$ cat config.mk
export PLATFORM = asap7
export DESIGN_NAME = dbus_bridge_flat
export DESIGN_NICKNAME = d
export VERILOG_FILES = /design/src/rtl/dbus_bridge_if.sv /design/src/rtl/dbus_bridge.sv /design/src/flat_wrapper.sv
export SDC_FILE = /design/constraint.sdc
export NUM_CORES = 1
export LEC_CHECK = 0
export BUFFER_PORTS_ARGS = -buffer_cell BUFx2_ASAP7_75t_R
export CELL_PAD_IN_SITES_DETAIL_PLACEMENT = 1
export CELL_PAD_IN_SITES_GLOBAL_PLACEMENT = 2
export CORE_MARGIN = 2.5
export CORE_UTILIZATION = 34
export CORNER = TC
export CTS_CLUSTER_SIZE = 20
export DETAILED_ROUTE_END_ITERATION = 12
export GPL_ROUTABILITY_DRIVEN = 0
export PLACE_DENSITY = 0.84
export SKIP_CTS_REPAIR_TIMING = 1
export SYNTH_ARGS = -nofsm -noshare
export SYNTH_HDL_FRONTEND = slang
export SYNTH_SLANG_ARGS = --single-unit
$ cat constraint.sdc
# times in ps, capacitances in fF
create_clock -name clk_i -period 980 [get_ports clk_i]
set_input_delay 196 -clock clk_i [delete_from_list [all_inputs] [get_ports clk_i]]
set_output_delay 196 -clock clk_i [all_outputs]
set_load 5 [all_outputs]
$ cat src/rtl/dbus_bridge_if.sv
// rtl/dbus_bridge_if.sv - req/gnt/rvalid data bus between the bridge (master) and memory (slave)
interface dbus_bridge_if #(
  parameter int ADDR_WIDTH = 32,
  parameter int DATA_WIDTH = 32
);
  logic                  bus_req_o;
  logic                  bus_we_o;
  logic [ADDR_WIDTH-1:0] bus_addr_o;
  logic [DATA_WIDTH-1:0] bus_wdata_o;
  logic                  bus_gnt_i;
  logic                  bus_rvalid_i;
  logic [DATA_WIDTH-1:0] bus_rdata_i;

  modport master (
    output bus_req_o, bus_we_o, bus_addr_o, bus_wdata_o,
    input  bus_gnt_i, bus_rvalid_i, bus_rdata_i
  );

  modport slave (
    input  bus_req_o, bus_we_o, bus_addr_o, bus_wdata_o,
    output bus_gnt_i, bus_rvalid_i, bus_rdata_i
  );
endinterface

$ cat src/rtl/dbus_bridge.sv
// rtl/dbus_bridge.sv - single-cycle RAM port to req/gnt/rvalid bus bridge; stores run read-then-write
module dbus_bridge #(
  parameter int ADDR_WIDTH     = 32,
  parameter int DATA_WIDTH     = 32,
  parameter int TIMEOUT_CYCLES = 64
) (
  input  logic                  clk_i,
  input  logic                  rst_i,
  input  logic                  ce_i,
  input  logic                  we_i,
  input  logic [ADDR_WIDTH-1:0] addr_i,
  input  logic [DATA_WIDTH-1:0] wdata_i,
  output logic [DATA_WIDTH-1:0] rdata_o,
  output logic                  stall_o,
  output logic                  err_o,
  dbus_bridge_if.master         bus
);

  localparam int CW = (TIMEOUT_CYCLES > 1) ? $clog2(TIMEOUT_CYCLES) : 1;
  localparam logic [CW-1:0] CNT_LAST = CW'(TIMEOUT_CYCLES - 1);

  typedef enum logic [2:0] {
    IDLE,
    RD_REQ,
    RD_WAIT,
    MERGE,
    WR_REQ,
    WR_WAIT,
    DONE
  } state_t;

  state_t                state_q, state_d;
  logic [ADDR_WIDTH-1:0] addr_q;
  logic                  we_q;
  logic [DATA_WIDTH-1:0] rdata_q;
  logic [DATA_WIDTH-1:0] wdata_q;
  logic [CW-1:0]         cnt_q;
  logic                  err_q;
  logic                  expire;
  logic                  timeout;

  assign expire = (cnt_q == CNT_LAST);

  always_comb begin
    state_d = state_q;
    timeout = 1'b0;
    case (state_q)
      IDLE:    if (ce_i) state_d = RD_REQ;
      RD_REQ:  if (bus.bus_gnt_i) state_d = RD_WAIT;
      RD_WAIT: begin
        // rvalid wins over expiry in the same cycle
        if (bus.bus_rvalid_i) begin
          state_d = we_q ? MERGE : DONE;
        end else if (expire) begin
          state_d = DONE;
          timeout = 1'b1;
        end
      end
      MERGE:   state_d = WR_REQ;
      WR_REQ:  if (bus.bus_gnt_i) state_d = WR_WAIT;
      WR_WAIT: begin
        if (bus.bus_rvalid_i) begin
          state_d = DONE;
        end else if (expire) begin
          state_d = DONE;
          timeout = 1'b1;
        end
      end
      DONE:    state_d = IDLE;
      default: state_d = IDLE;
    endcase
  end

  always_comb begin
    bus.bus_req_o   = (state_q == RD_REQ) || (state_q == WR_REQ);
    bus.bus_we_o    = (state_q == WR_REQ);
    bus.bus_addr_o  = addr_q & ~(ADDR_WIDTH'(3));
    bus.bus_wdata_o = wdata_q;
    rdata_o         = rdata_q;
    err_o           = err_q;
    case (state_q)
      // IDLE stall follows ce_i directly; gated so reset drops it at once
      IDLE:    stall_o = ce_i & ~rst_i;
      DONE:    stall_o = 1'b0;
      default: stall_o = 1'b1;
    endcase
  end

  always_ff @(posedge clk_i or posedge rst_i) begin
    if (rst_i) begin
      state_q <= IDLE;
      addr_q  <= '0;
      we_q    <= 1'b0;
      rdata_q <= '0;
      wdata_q <= '0;
      cnt_q   <= '0;
      err_q   <= 1'b0;
    end else begin
      state_q <= state_d;
      err_q   <= timeout;
      case (state_q)
        IDLE: begin
          if (ce_i) begin
            addr_q <= addr_i;
            we_q   <= we_i;
          end
        end
        RD_REQ, WR_REQ: begin
          if (bus.bus_gnt_i) cnt_q <= '0;
        end
        RD_WAIT: begin
          if (bus.bus_rvalid_i) rdata_q <= bus.bus_rdata_i;
          else if (expire)      rdata_q <= '0;
          else                  cnt_q   <= cnt_q + CW'(1);
        end
        MERGE: wdata_q <= wdata_i;
        WR_WAIT: begin
          if (!bus.bus_rvalid_i) begin
            if (expire) rdata_q <= '0;
            else        cnt_q   <= cnt_q + CW'(1);
          end
        end
        default: ;
      endcase
    end
  end

endmodule

$ cat src/flat_wrapper.sv
// flat-port wrapper written by rule: the top's interface ports become plain ports
module dbus_bridge_flat 
#(
  parameter int ADDR_WIDTH     = 32,
  parameter int DATA_WIDTH     = 32,
  parameter int TIMEOUT_CYCLES = 64
)
  (clk_i, rst_i, ce_i, we_i, addr_i, wdata_i, rdata_o, stall_o, err_o, bus_bus_req_o, bus_bus_we_o, bus_bus_addr_o, bus_bus_wdata_o, bus_bus_gnt_i, bus_bus_rvalid_i, bus_bus_rdata_i);
  dbus_bridge_if #(.ADDR_WIDTH(ADDR_WIDTH), .DATA_WIDTH(DATA_WIDTH)) bus_i ();
  input  logic clk_i;
  input  logic rst_i;
  input  logic ce_i;
  input  logic we_i;
  input  logic [ADDR_WIDTH-1:0] addr_i;
  input  logic [DATA_WIDTH-1:0] wdata_i;
  output logic [DATA_WIDTH-1:0] rdata_o;
  output logic stall_o;
  output logic err_o;
  output wire logic [$bits(bus_i.bus_req_o)-1:0] bus_bus_req_o;
  output wire logic [$bits(bus_i.bus_we_o)-1:0] bus_bus_we_o;
  output wire logic [$bits(bus_i.bus_addr_o)-1:0] bus_bus_addr_o;
  output wire logic [$bits(bus_i.bus_wdata_o)-1:0] bus_bus_wdata_o;
  input wire logic [$bits(bus_i.bus_gnt_i)-1:0] bus_bus_gnt_i;
  input wire logic [$bits(bus_i.bus_rvalid_i)-1:0] bus_bus_rvalid_i;
  input wire logic [$bits(bus_i.bus_rdata_i)-1:0] bus_bus_rdata_i;
  assign bus_bus_req_o = bus_i.bus_req_o;
  assign bus_bus_we_o = bus_i.bus_we_o;
  assign bus_bus_addr_o = bus_i.bus_addr_o;
  assign bus_bus_wdata_o = bus_i.bus_wdata_o;
  assign bus_i.bus_gnt_i = bus_bus_gnt_i;
  assign bus_i.bus_rvalid_i = bus_bus_rvalid_i;
  assign bus_i.bus_rdata_i = bus_bus_rdata_i;
  dbus_bridge #(.ADDR_WIDTH(ADDR_WIDTH), .DATA_WIDTH(DATA_WIDTH), .TIMEOUT_CYCLES(TIMEOUT_CYCLES)) u_core (.clk_i(clk_i), .rst_i(rst_i), .ce_i(ce_i), .we_i(we_i), .addr_i(addr_i), .wdata_i(wdata_i), .rdata_o(rdata_o), .stall_o(stall_o), .err_o(err_o), .bus(bus_i));
endmodule
==> flow_summary.json, run 1 <==
{
  "cts_root_buf": "BUFx4_ASAP7_75t_R",
  "leakage_nw": 56.3,
  "rows": 52,
  "grt_setup_unrepaired": "no",
  "power_frac_clock_pct": 10.8,
  "boundaryPins": 202,
  "grt_max_degree": 65,
  "dp_hpwl_um": 1550,
  "sort_of_element_at_the_end_of_the_critical_path": "output port",
  "intPower_mw": 0.389,
  "power.share.switching_pct": 43.5,
  "routed_vias": 5246,
  "timing.final.crit_share_pct": 57.3,
  "vdd.ir_drop.worst_uv": 1390,
  "reg2reg_depth": 5,
  "crit-reg2reg-capture": "u_core.addr_q[31]",
  "n_antenna_cell": 0,
  "grt_usage_pct": 6.27,
  "antenna_left": 0,
  "worst_hold_path_type": "flip-flop to flip-flop",
  "worst_rel_slew_slack_pct": 21.5,
  "pwr-share-seq_pct": 36.6,
  "yosysWarningCount": 1,
  "grt_pass1_wl_um": 2900,
  "cp_cell_instances": "BUFx2, INVx3, AO21x1, AO21x1, BUFx2",
  "syn_to_final_growth_pct": 31.8,
  "detail_route.wl_per_cell_um": 2.27,
  "switching_power_mw": 0.299,
  "max-clock-path-buffers": 2,
  "fin_area_sq_um": 91.0,
  "netlist_instances": 466,
  "layout_min_cycle_time_ps": 562,
  "cts-htree-levels": 3,
  "critical_path.top_delay_family": "buffers and inverters",
  "hp-start": "u_core.cnt_q[2]",
  "yosysUniqueCellTypes": 25,
  "finClkSkew_ps": 5.25,
  "regToRegStartpoint": "u_core.state_q[1]",
  "area_of_the_placeable_core_sq_um": 199,
  "pwr_dens_nw_per_um2": 7550,
  "r2r_setup_slack_ps": 535,
  "clk_transition_reported_paths_ps": 31,
  "hold_viol": 0,
  "clkSinkCount": 105,
  "setup_viol_count_final": 0,
  "wirelength_um": 1950,
  "required_ps": 784,
  "worst_pin_slew_ps": 251,
  "die_area_sq_um": 371,
  "worstPathMaxFanout": 46,
  "crit_arrival_ps": 366,
  "cp-start-kind": "input pin",
  "drc_errors": 0,
  "portBuffers": 197,
  "timing.setup.tns_ps": 0,
  "placement.cell_area_sq_um": 88.7,
  "first_global_vias": 5159,
  "commonest_non_fill_non_tap_cell_in_the_layout": "BUFx2_ASAP7_75t_R",
  "worst_path_max_delay_cell": "INVx3_ASAP7_75t_R",
  "cpPeakStageDelay_ps": 56,
  "cap_viol_max_count": 0,
  "worstPathBufferInverterCount": 3,
  "floorplan.die.width_um": 19.3,
  "finalNetCount": 854,
  "status": "completed",
  "detail_route.vias_per_cell": 6.09,
  "syn-mean-instance-area_sq_um": 0.148,
  "drt_iter0_markers": 125,
  "setup_crit_path_kind": "input pin to output port",
  "fmax_mhz": 1780,
  "post_route_cells_drive_above_1_share_pct": 39.9,
  "drt_first_pass_iters": 2,
  "seq_area_frac_synth_pct": 57.6,
  "grt_overflow": 0,
  "hold-path-endpoint": "u_core.cnt_q[2]",
  "fp.dieH_um": 19.3,
  "cts_buffers": 9,
  "tritoncts": "built",
  "timing.final.max_slew_violations": 0,
  "syn_area_sq_um": 69.1,
  "combinationalPowerShare_pct": 52.6,
  "postSynthRegisterBits": 105,
  "mostFrequentLayoutCells": "BUFx2_ASAP7_75t_R, INVx1_ASAP7_75t_R, DFFASRHQNx1_ASAP7_75t_R, TIEHIx1_ASAP7_75t_R, OA21x2_ASAP7_75t_R",
  "hold_path_depth": 1,
  "initial_utilization_pct": 34.6,
  "latest_clock_arrival_within_the_worst_skew_pair_ps": 68
}
## sequential cells by signal (all words and copies together) (netlist names)
register / count
u_core.addr_q: 30
u_core.err_o: 1
u_core.rdata_o: 32
u_core.cnt_q: 6
u_core.we_q: 1
u_core.state_q: 3
u_core.bus.bus_wdata_o: 32
## cell families after synthesis
kind of cell	after synthesis	share of synthesized area, %
DFF	105	57.6
other	2	0.127
xor gates and xnor gates	1	0.232
and+or+nand+nor	96	12.3
AOI/OAI and AO/OA	123	19.0
buffers and inverters	139	10.7
## power by group through the flow
stage	Sequential (mW)	Combinational (mW)	Clock (mW)
floorplan	0.248	0.284	0
global placement	0.255	0.363	0
detailed placement	0.257	0.367	0
CTS	0.253	0.368	0.0762
global route	0.256	0.380	0.0800
finish	0.252	0.361	0.0743
## layout make-up
class	count	area [sq um]
Clock inverter	5	0.948
Multi-Input combinational cell	220	21.8
Timing Repair Buffer	200	14.6
Inverter	109	4.80
Tap cell	104	3.03
Sequential cell	105	39.8
Tie cell	107	4.68
Clock buffer	11	1.33
Fill cell	1339	108
## metal layers
layer | vias to the layer above | GRT usage, % | wire length (um)
M1 | 1937 | - | -
M2 | 2816 | 11.6 | 651
M3 | 372 | 10.7 | 787
M4 | 121 | 5.11 | 324
M5 | 0 | 3.94 | 189
M6 | 0 | 0 | 0
M7 | - | 0 | 0
## worst max-delay path by stage
| stage | startpoint | to | slack, ps | cells past startpoint |
|---|---|---|---|---|
| 2_1_floorplan | rst_i | stall_o | 170 | 3 |
| 3_5_place_dp | rst_i | stall_o | 424 | 5 |
| 6_report | rst_i | stall_o | 418 | 5 |
| 5_1_grt | rst_i | stall_o | 406 | 5 |
| 4_1_cts | rst_i | stall_o | 423 | 5 |
| 3_3_place_gp | rst_i | stall_o | 423 | 5 |
## metrics by stage
| step | worst slack (ps) | hold WS, ps | power [mW] | std cells | utilization [%] |
|---|---|---|---|---|---|
| finish | 418 | 58.8 | 0.688 | 861 | 45.6 |
| global route | 406 | 60.7 | 0.716 | 861 | 45.6 |
| CTS | 423 | 59.2 | 0.696 | 861 | 45.6 |
| detailed placement | 424 | 60.9 | 0.623 | 845 | 44.5 |
| global placement | 423 | 59.6 | 0.618 | 845 | 44.5 |
| floorplan | 170 | 57.8 | 0.532 | 571 | - |
## Yosys cell counts
master | number | area (sq um)
INVx1_ASAP7_75t_R | 109 | 4.77
DFFASRHQNx1_ASAP7_75t_R | 105 | 39.8
OA21x2_ASAP7_75t_R | 70 | 7.14
NAND2x1_ASAP7_75t_R | 69 | 6.04
AO32x1_ASAP7_75t_R | 32 | 3.73
BUFx2_ASAP7_75t_R | 18 | 1.31
AO21x1_ASAP7_75t_R | 9 | 0.787
BUFx3_ASAP7_75t_R | 8 | 0.700
OR3x1_ASAP7_75t_R | 6 | 0.525
NOR2x1_ASAP7_75t_R | 5 | 0.437
OA211x2_ASAP7_75t_R | 5 | 0.583
AND2x2_ASAP7_75t_R | 4 | 0.350
BUFx6f_ASAP7_75t_R | 4 | 0.583
OAI21x1_ASAP7_75t_R | 4 | 0.467
OR2x2_ASAP7_75t_R | 4 | 0.350
AND3x1_ASAP7_75t_R | 3 | 0.262
AND4x1_ASAP7_75t_R | 2 | 0.204
OR4x1_ASAP7_75t_R | 2 | 0.204
AOI21x1_ASAP7_75t_R | 1 | 0.117
NOR3x1_ASAP7_75t_R | 1 | 0.160
OA22x2_ASAP7_75t_R | 1 | 0.146
OAI22x1_ASAP7_75t_R | 1 | 0.146
TIEHIx1_ASAP7_75t_R | 1 | 0.0437
TIELOx1_ASAP7_75t_R | 1 | 0.0437
XOR2x2_ASAP7_75t_R | 1 | 0.160
(Power assumes the default switching activity.)
==> run 2: changes to the inputs <==
- ABC_AREA: default -> 1
- CORE_UTILIZATION: 34 -> 32
- PLACE_DENSITY: 0.84 -> 0.79
- clock period: 980 -> 540 ps (I/O delays scaled with it)
==> flow_summary.json, run 2 <==
{
  "status": "completed",
  "syn_to_final_growth_pct": 29.0,
  "post_synth_main_area_contributors": "DFFASRHQNx1_ASAP7_75t_R, INVx1_ASAP7_75t_R, AO21x1_ASAP7_75t_R",
  "detailroute.wirelength.m4_um": 272,
  "dp_hpwl_um": 1660,
  "fp.dieH_um": 20.3,
  "cts_root_buf": "BUFx4_ASAP7_75t_R",
  "finClkSkew_ps": 5.85,
  "clkSinkCount": 105,
  "synth_top_flop_cell": "DFFASRHQNx1_ASAP7_75t_R",
  "tritoncts": "built",
  "boundaryPins": 202,
  "vdd.ir_drop.worst_uv": 3000,
  "asyncSetResetFlopFracSynth_pct": 100,
  "setup_crit_path_kind": "flip-flop to output port",
  "power.total_mw": 1.26,
  "cap_viol_max_count": 0,
  "yosys-top-cells-count": "INVx1_ASAP7_75t_R, DFFASRHQNx1_ASAP7_75t_R, AO21x1_ASAP7_75t_R",
  "detail_route.wl_per_cell_um": 2.20,
  "first_global_vias": 5646,
  "die_area_sq_um": 413,
  "sort_of_element_at_the_end_of_the_critical_path": "output port",
  "portBuffers": 197,
  "cts-htree-levels": 3,
  "initial_utilization_pct": 32.5,
  "drc_errors": 0,
  "finalNetCount": 936,
  "layout_min_cycle_time_ps": 493,
  "n_antenna_cell": 0,
  "top_cell_type_s_share_of_synthesized_area_pct": 53.0,
  "setup_viol_count_final": 0,
  "seq_area_frac_synth_pct": 53.0,
  "fmax_mhz": 2030,
  "yosysWarningCount": 1,
  "rows": 56,
  "postSynthRegisterBits": 105,
  "grt_usage_pct": 6.08,
  "timing.setup.tns_ps": 0,
  "clk_transition_reported_paths_ps": 32,
  "cp-start-kind": "flip-flop",
  "post_route_cells_drive_above_1_share_pct": 28.5,
  "route.layer.m2.wl_um": 693,
  "final.hold.worst_slack_ps": 54.0,
  "placement.cell_area_sq_um": 94.6,
  "yosys.cell_count.top_type": "INVx1_ASAP7_75t_R",
  "floorplan.die.width_um": 20.3,
  "leakage_nw": 60.8,
  "grt_pass1_wl_um": 3130,
  "crit_arrival_ps": 385,
  "required_ps": 432,
  "mostFrequentLayoutCells": "BUFx2_ASAP7_75t_R, INVx1_ASAP7_75t_R, DFFASRHQNx1_ASAP7_75t_R, TIEHIx1_ASAP7_75t_R, AO21x1_ASAP7_75t_R",
  "grt_max_degree": 72,
  "routed_vias": 5536,
  "timing.final.crit_share_pct": 91.4,
  "yosysUniqueCellTypes": 25,
  "antenna_left": 0,
  "cts_buffers": 9,
  "yosysTopAreaCell": "DFFASRHQNx1_ASAP7_75t_R",
  "grt_overflow": 0,
  "wirelength_um": 2100,
  "worst_rel_slew_slack_pct": 21.3,
  "worstPathMaxFanout": 32,
  "commonest_non_fill_non_tap_cell_in_the_layout": "BUFx2_ASAP7_75t_R",
  "netlist_instances": 546,
  "area_of_the_placeable_core_sq_um": 231,
  "pwr_dens_nw_per_um2": 13000,
  "drt_iter0_markers": 116,
  "hold_viol": 0,
  "fin_area_sq_um": 96.9,
  "r2r_setup_slack_ps": 172,
  "syn-mean-instance-area_sq_um": 0.138,
  "worst_pin_slew_ps": 252,
  "drt_first_pass_iters": 4,
  "latest_clock_arrival_within_the_worst_skew_pair_ps": 68,
  "detail_route.vias_per_cell": 5.82,
  "timing.final.max_slew_violations": 0,
  "detailroute.wirelength.m3_um": 907,
  "worst_hold_path_type": "flip-flop to flip-flop",
  "grt_setup_unrepaired": "no",
  "max-clock-path-buffers": 2,
  "syn_area_sq_um": 75.1
}
-- run 2: final timing paths --
kind / to / from / cells after the start
min in group asynchronous: u_core.addr_q[10] / rst_i / 2
setup reg to reg: u_core.rdata_o[26] / u_core.state_q[2] / 5
hold reg to reg: u_core.rdata_o[14] / u_core.rdata_o[14] / 1
hold / removal: u_core.rdata_o[14] / u_core.rdata_o[14] / 1
setup / recovery: stall_o / u_core.state_q[1] / 6
max in group asynchronous: u_core.addr_q[2] / rst_i / 3
-- run 2: report_power, final --
group / switching (mW) / internal [mW] / total (mW)
clock network: 0.0837 / 0.0519 / 0.136
logic: 0.439 / 0.245 / 0.683
registers: 0.0741 / 0.367 / 0.441
total: 0.596 / 0.664 / 1.26
-- run 2: metrics by stage --
stage	util (%)	std cells	worst slack (ps)
6_report	41.9	951	46.6
5_1_grt	41.9	951	23.9
4_1_cts	41.9	951	45.8
3_5_place_dp	41.0	935	108
3_3_place_gp	41.0	935	108
2_1_floorplan	-	651	153
-- run 2: worst max-delay path: stages, from the launching register on --
cell and delay, ps:
DFFASRHQNx1_ASAP7_75t_R 106, INVx1_ASAP7_75t_R 42, NOR2x1_ASAP7_75t_R 23, AND2x2_ASAP7_75t_R 25
INVx2_ASAP7_75t_R 46, OAI22x1_ASAP7_75t_R 27, BUFx2_ASAP7_75t_R 35
-- run 2: layout make-up --
cell class	count	area, sq um
clock inverters	5	0.933
well taps	112	3.27
clock buffers	11	1.33
repair buffers	203	14.9
fillers	1545	134
multi-input cells	263	25.4
inverters	145	6.50
tie cells	107	4.68
flip-flops and latches	105	39.8
-- run 2: kinds of logic after synthesis --
kind of cell	Yosys count	share of synthesized area [%]
buffers and inverters	176	13.0
AOI/OAI and AO/OA	126	17.0
other	2	0.116
and+or+nand+nor	137	16.9
DFF	105	53.0
-- run 2: per-layer routing --
metal	part of all wire [%]	global-route usage, %
M6	0	0
M2	33	11.2
M4	13	3.88
M3	43	11.2
M5	11	4.02
M7	0	0
==> run 3: changes to the inputs <==
- ABC_AREA: 1 -> default
- PLACE_DENSITY: 0.79 -> 0.8
==> flow_summary.json, run 3 (synthesis gave the netlist of run 1 again) <==
{
  "status": "completed",
  "die_area_sq_um": 388,
  "power_frac_clock_pct": 10.1,
  "sort_of_element_at_the_end_of_the_critical_path": "output port",
  "worst_pin_slew_ps": 199,
  "max-clock-path-buffers": 2,
  "grt_setup_unrepaired": "no",
  "dp_hpwl_um": 1570,
  "detail_route.vias_per_cell": 6.00,
  "wirelength_um": 1980,
  "crit-reg2reg-capture": "u_core.addr_q[24]",
  "timing.setup.tns_ps": 0,
  "drt_first_pass_iters": 4,
  "worst_setup_path_startpoint": "u_core.state_q[2]",
  "hold_viol": 0,
  "routed_vias": 5180,
  "floorplan.die.width_um": 19.7,
  "first_global_vias": 5056,
  "reg2reg_depth": 5,
  "cts_buffers": 9,
  "grt_overflow": 0,
  "worst_hold_path_type": "input pin to flip-flop",
  "drc_errors": 0,
  "portBuffers": 197,
  "cts_root_buf": "BUFx4_ASAP7_75t_R",
  "timing.final.max_slew_violations": 0,
  "layout_min_cycle_time_ps": 408,
  "switching_power_mw": 0.540,
  "hp-start": "bus_bus_rdata_i[20]",
  "initial_utilization_pct": 33.0,
  "syn_to_final_growth_pct": 31.5,
  "clkSinkCount": 105,
  "n_antenna_cell": 0,
  "r2r_setup_slack_ps": 176,
  "leakage_nw": 56.2,
  "cp-start-kind": "flip-flop",
  "power.share.switching_pct": 43.6,
  "setup_crit_path_kind": "flip-flop to output port",
  "area_of_the_placeable_core_sq_um": 209,
  "pwr-share-seq_pct": 36.9,
  "filler_cell_count": 1420,
  "commonest_non_fill_non_tap_cell_in_the_layout": "BUFx2_ASAP7_75t_R",
  "antenna_left": 0,
  "final.setup.worst_slack_ps": 132,
  "layout.core_utilization_pct": 43.4,
  "power.total_mw": 1.24,
  "fmax_mhz": 2450,
  "finClkSkew_ps": 5.24,
  "finalNetCount": 855,
  "hold-path-endpoint": "u_core.rdata_o[20]",
  "worst_rel_slew_slack_pct": 37.9,
  "required_ps": 432,
  "combinationalPowerShare_pct": 53.0,
  "regToRegStartpoint": "u_core.state_q[1]",
  "drt_iter0_markers": 130,
  "cts-htree-levels": 3,
  "pre_cts_slack_ps": 172,
  "detail_route.wl_per_cell_um": 2.29,
  "boundaryPins": 202,
  "timing.final.crit_share_pct": 75.5,
  "tritoncts": "built",
  "pwr_dens_nw_per_um2": 13600,
  "clk_transition_reported_paths_ps": 34,
  "setup_viol_count_final": 0,
  "crit_arrival_ps": 300,
  "latest_clock_arrival_within_the_worst_skew_pair_ps": 67,
  "post_route_cells_drive_above_1_share_pct": 40.0,
  "grt_pass1_wl_um": 2940,
  "hold_path_depth": 2,
  "cap_viol_max_count": 0,
  "worstPathMaxFanout": 10,
  "fp.dieH_um": 19.7,
  "rows": 53,
  "grt_usage_pct": 6.08,
  "intPower_mw": 0.698,
  "grt_max_degree": 63,
  "mostFrequentLayoutCells": "BUFx2_ASAP7_75t_R, INVx1_ASAP7_75t_R, DFFASRHQNx1_ASAP7_75t_R, TIEHIx1_ASAP7_75t_R, OA21x2_ASAP7_75t_R",
  "vdd.ir_drop.worst_uv": 2670
}
[run 3: cell count changes in the layout (fill, tap and decap cells not counted), moves of 32 or more]
cell and change:
OAI21x1_ASAP7_75t_R -46, AO21x1_ASAP7_75t_R -59, OA21x2_ASAP7_75t_R +68, AO32x1_ASAP7_75t_R +32, NOR2x1_ASAP7_75t_R -39, NAND2x1_ASAP7_75t_R +62
[run 3: how the worst max path moves through the flow]
stage                                    end  slack, ps  depth (start not counted)
after CTS                      bus_bus_req_o        129                          4
after global routing           bus_bus_req_o        117                          4
final                          bus_bus_req_o        132                          4
after global placement    u_core.rdata_o[31]        178                          5
after detailed placement   u_core.rdata_o[5]        172                          5
after floorplan                      stall_o         81                          3
[run 3: layer usage]
metal  GRT usage, %  up-vias  routed length (um)
M1                -     1939                   -
M2             11.6     2814                 683
M3             9.84      323                 768
M4             5.42      104                 340
M5             3.72        0                 185
M6                0        0                   0
M7                0        -                   0
[run 3: metrics by stage]
step | instances | hold slack (ps) | instance area, sq um
after detailed placement | 848 | 60.4 | 89.0
final | 864 | 56.2 | 90.8
after global placement | 848 | 59.6 | 89.0
after floorplan | 571 | 57.8 | 73.7
after global routing | 864 | 50.3 | 90.8
after CTS | 864 | 54.0 | 90.8
[run 3: final cells by class]
class                      instances  area [sq um]  area share [%]
inverter                         109          4.80            5.28
tie                              107          4.68            5.15
timing repair buffer             201          14.8            16.3
clock buffer                      11          1.20            1.32
multi-input combinational        220          21.8            24.0
tap                              106          3.09            3.40
sequential                       105          39.8            43.8
clock inverter                     5         0.656           0.723
[run 3: worst max-delay path, stage by stage (launching register included)]
cell                     delay (ps)
DFFASRHQNx1_ASAP7_75t_R          99
XOR2x2_ASAP7_75t_R               51
NAND2x1_ASAP7_75t_R              22
INVx1_ASAP7_75t_R                25
BUFx2_ASAP7_75t_R                33
[run 3: power by group through the flow]
stage               logic [mW]  clock network, mW  registers [mW]
finish                   0.657              0.125           0.457
global route             0.692              0.133           0.465
CTS                      0.668              0.128           0.459
detailed placement       0.666                  0           0.466
global placement         0.659                  0           0.463
floorplan                0.515                  0           0.449
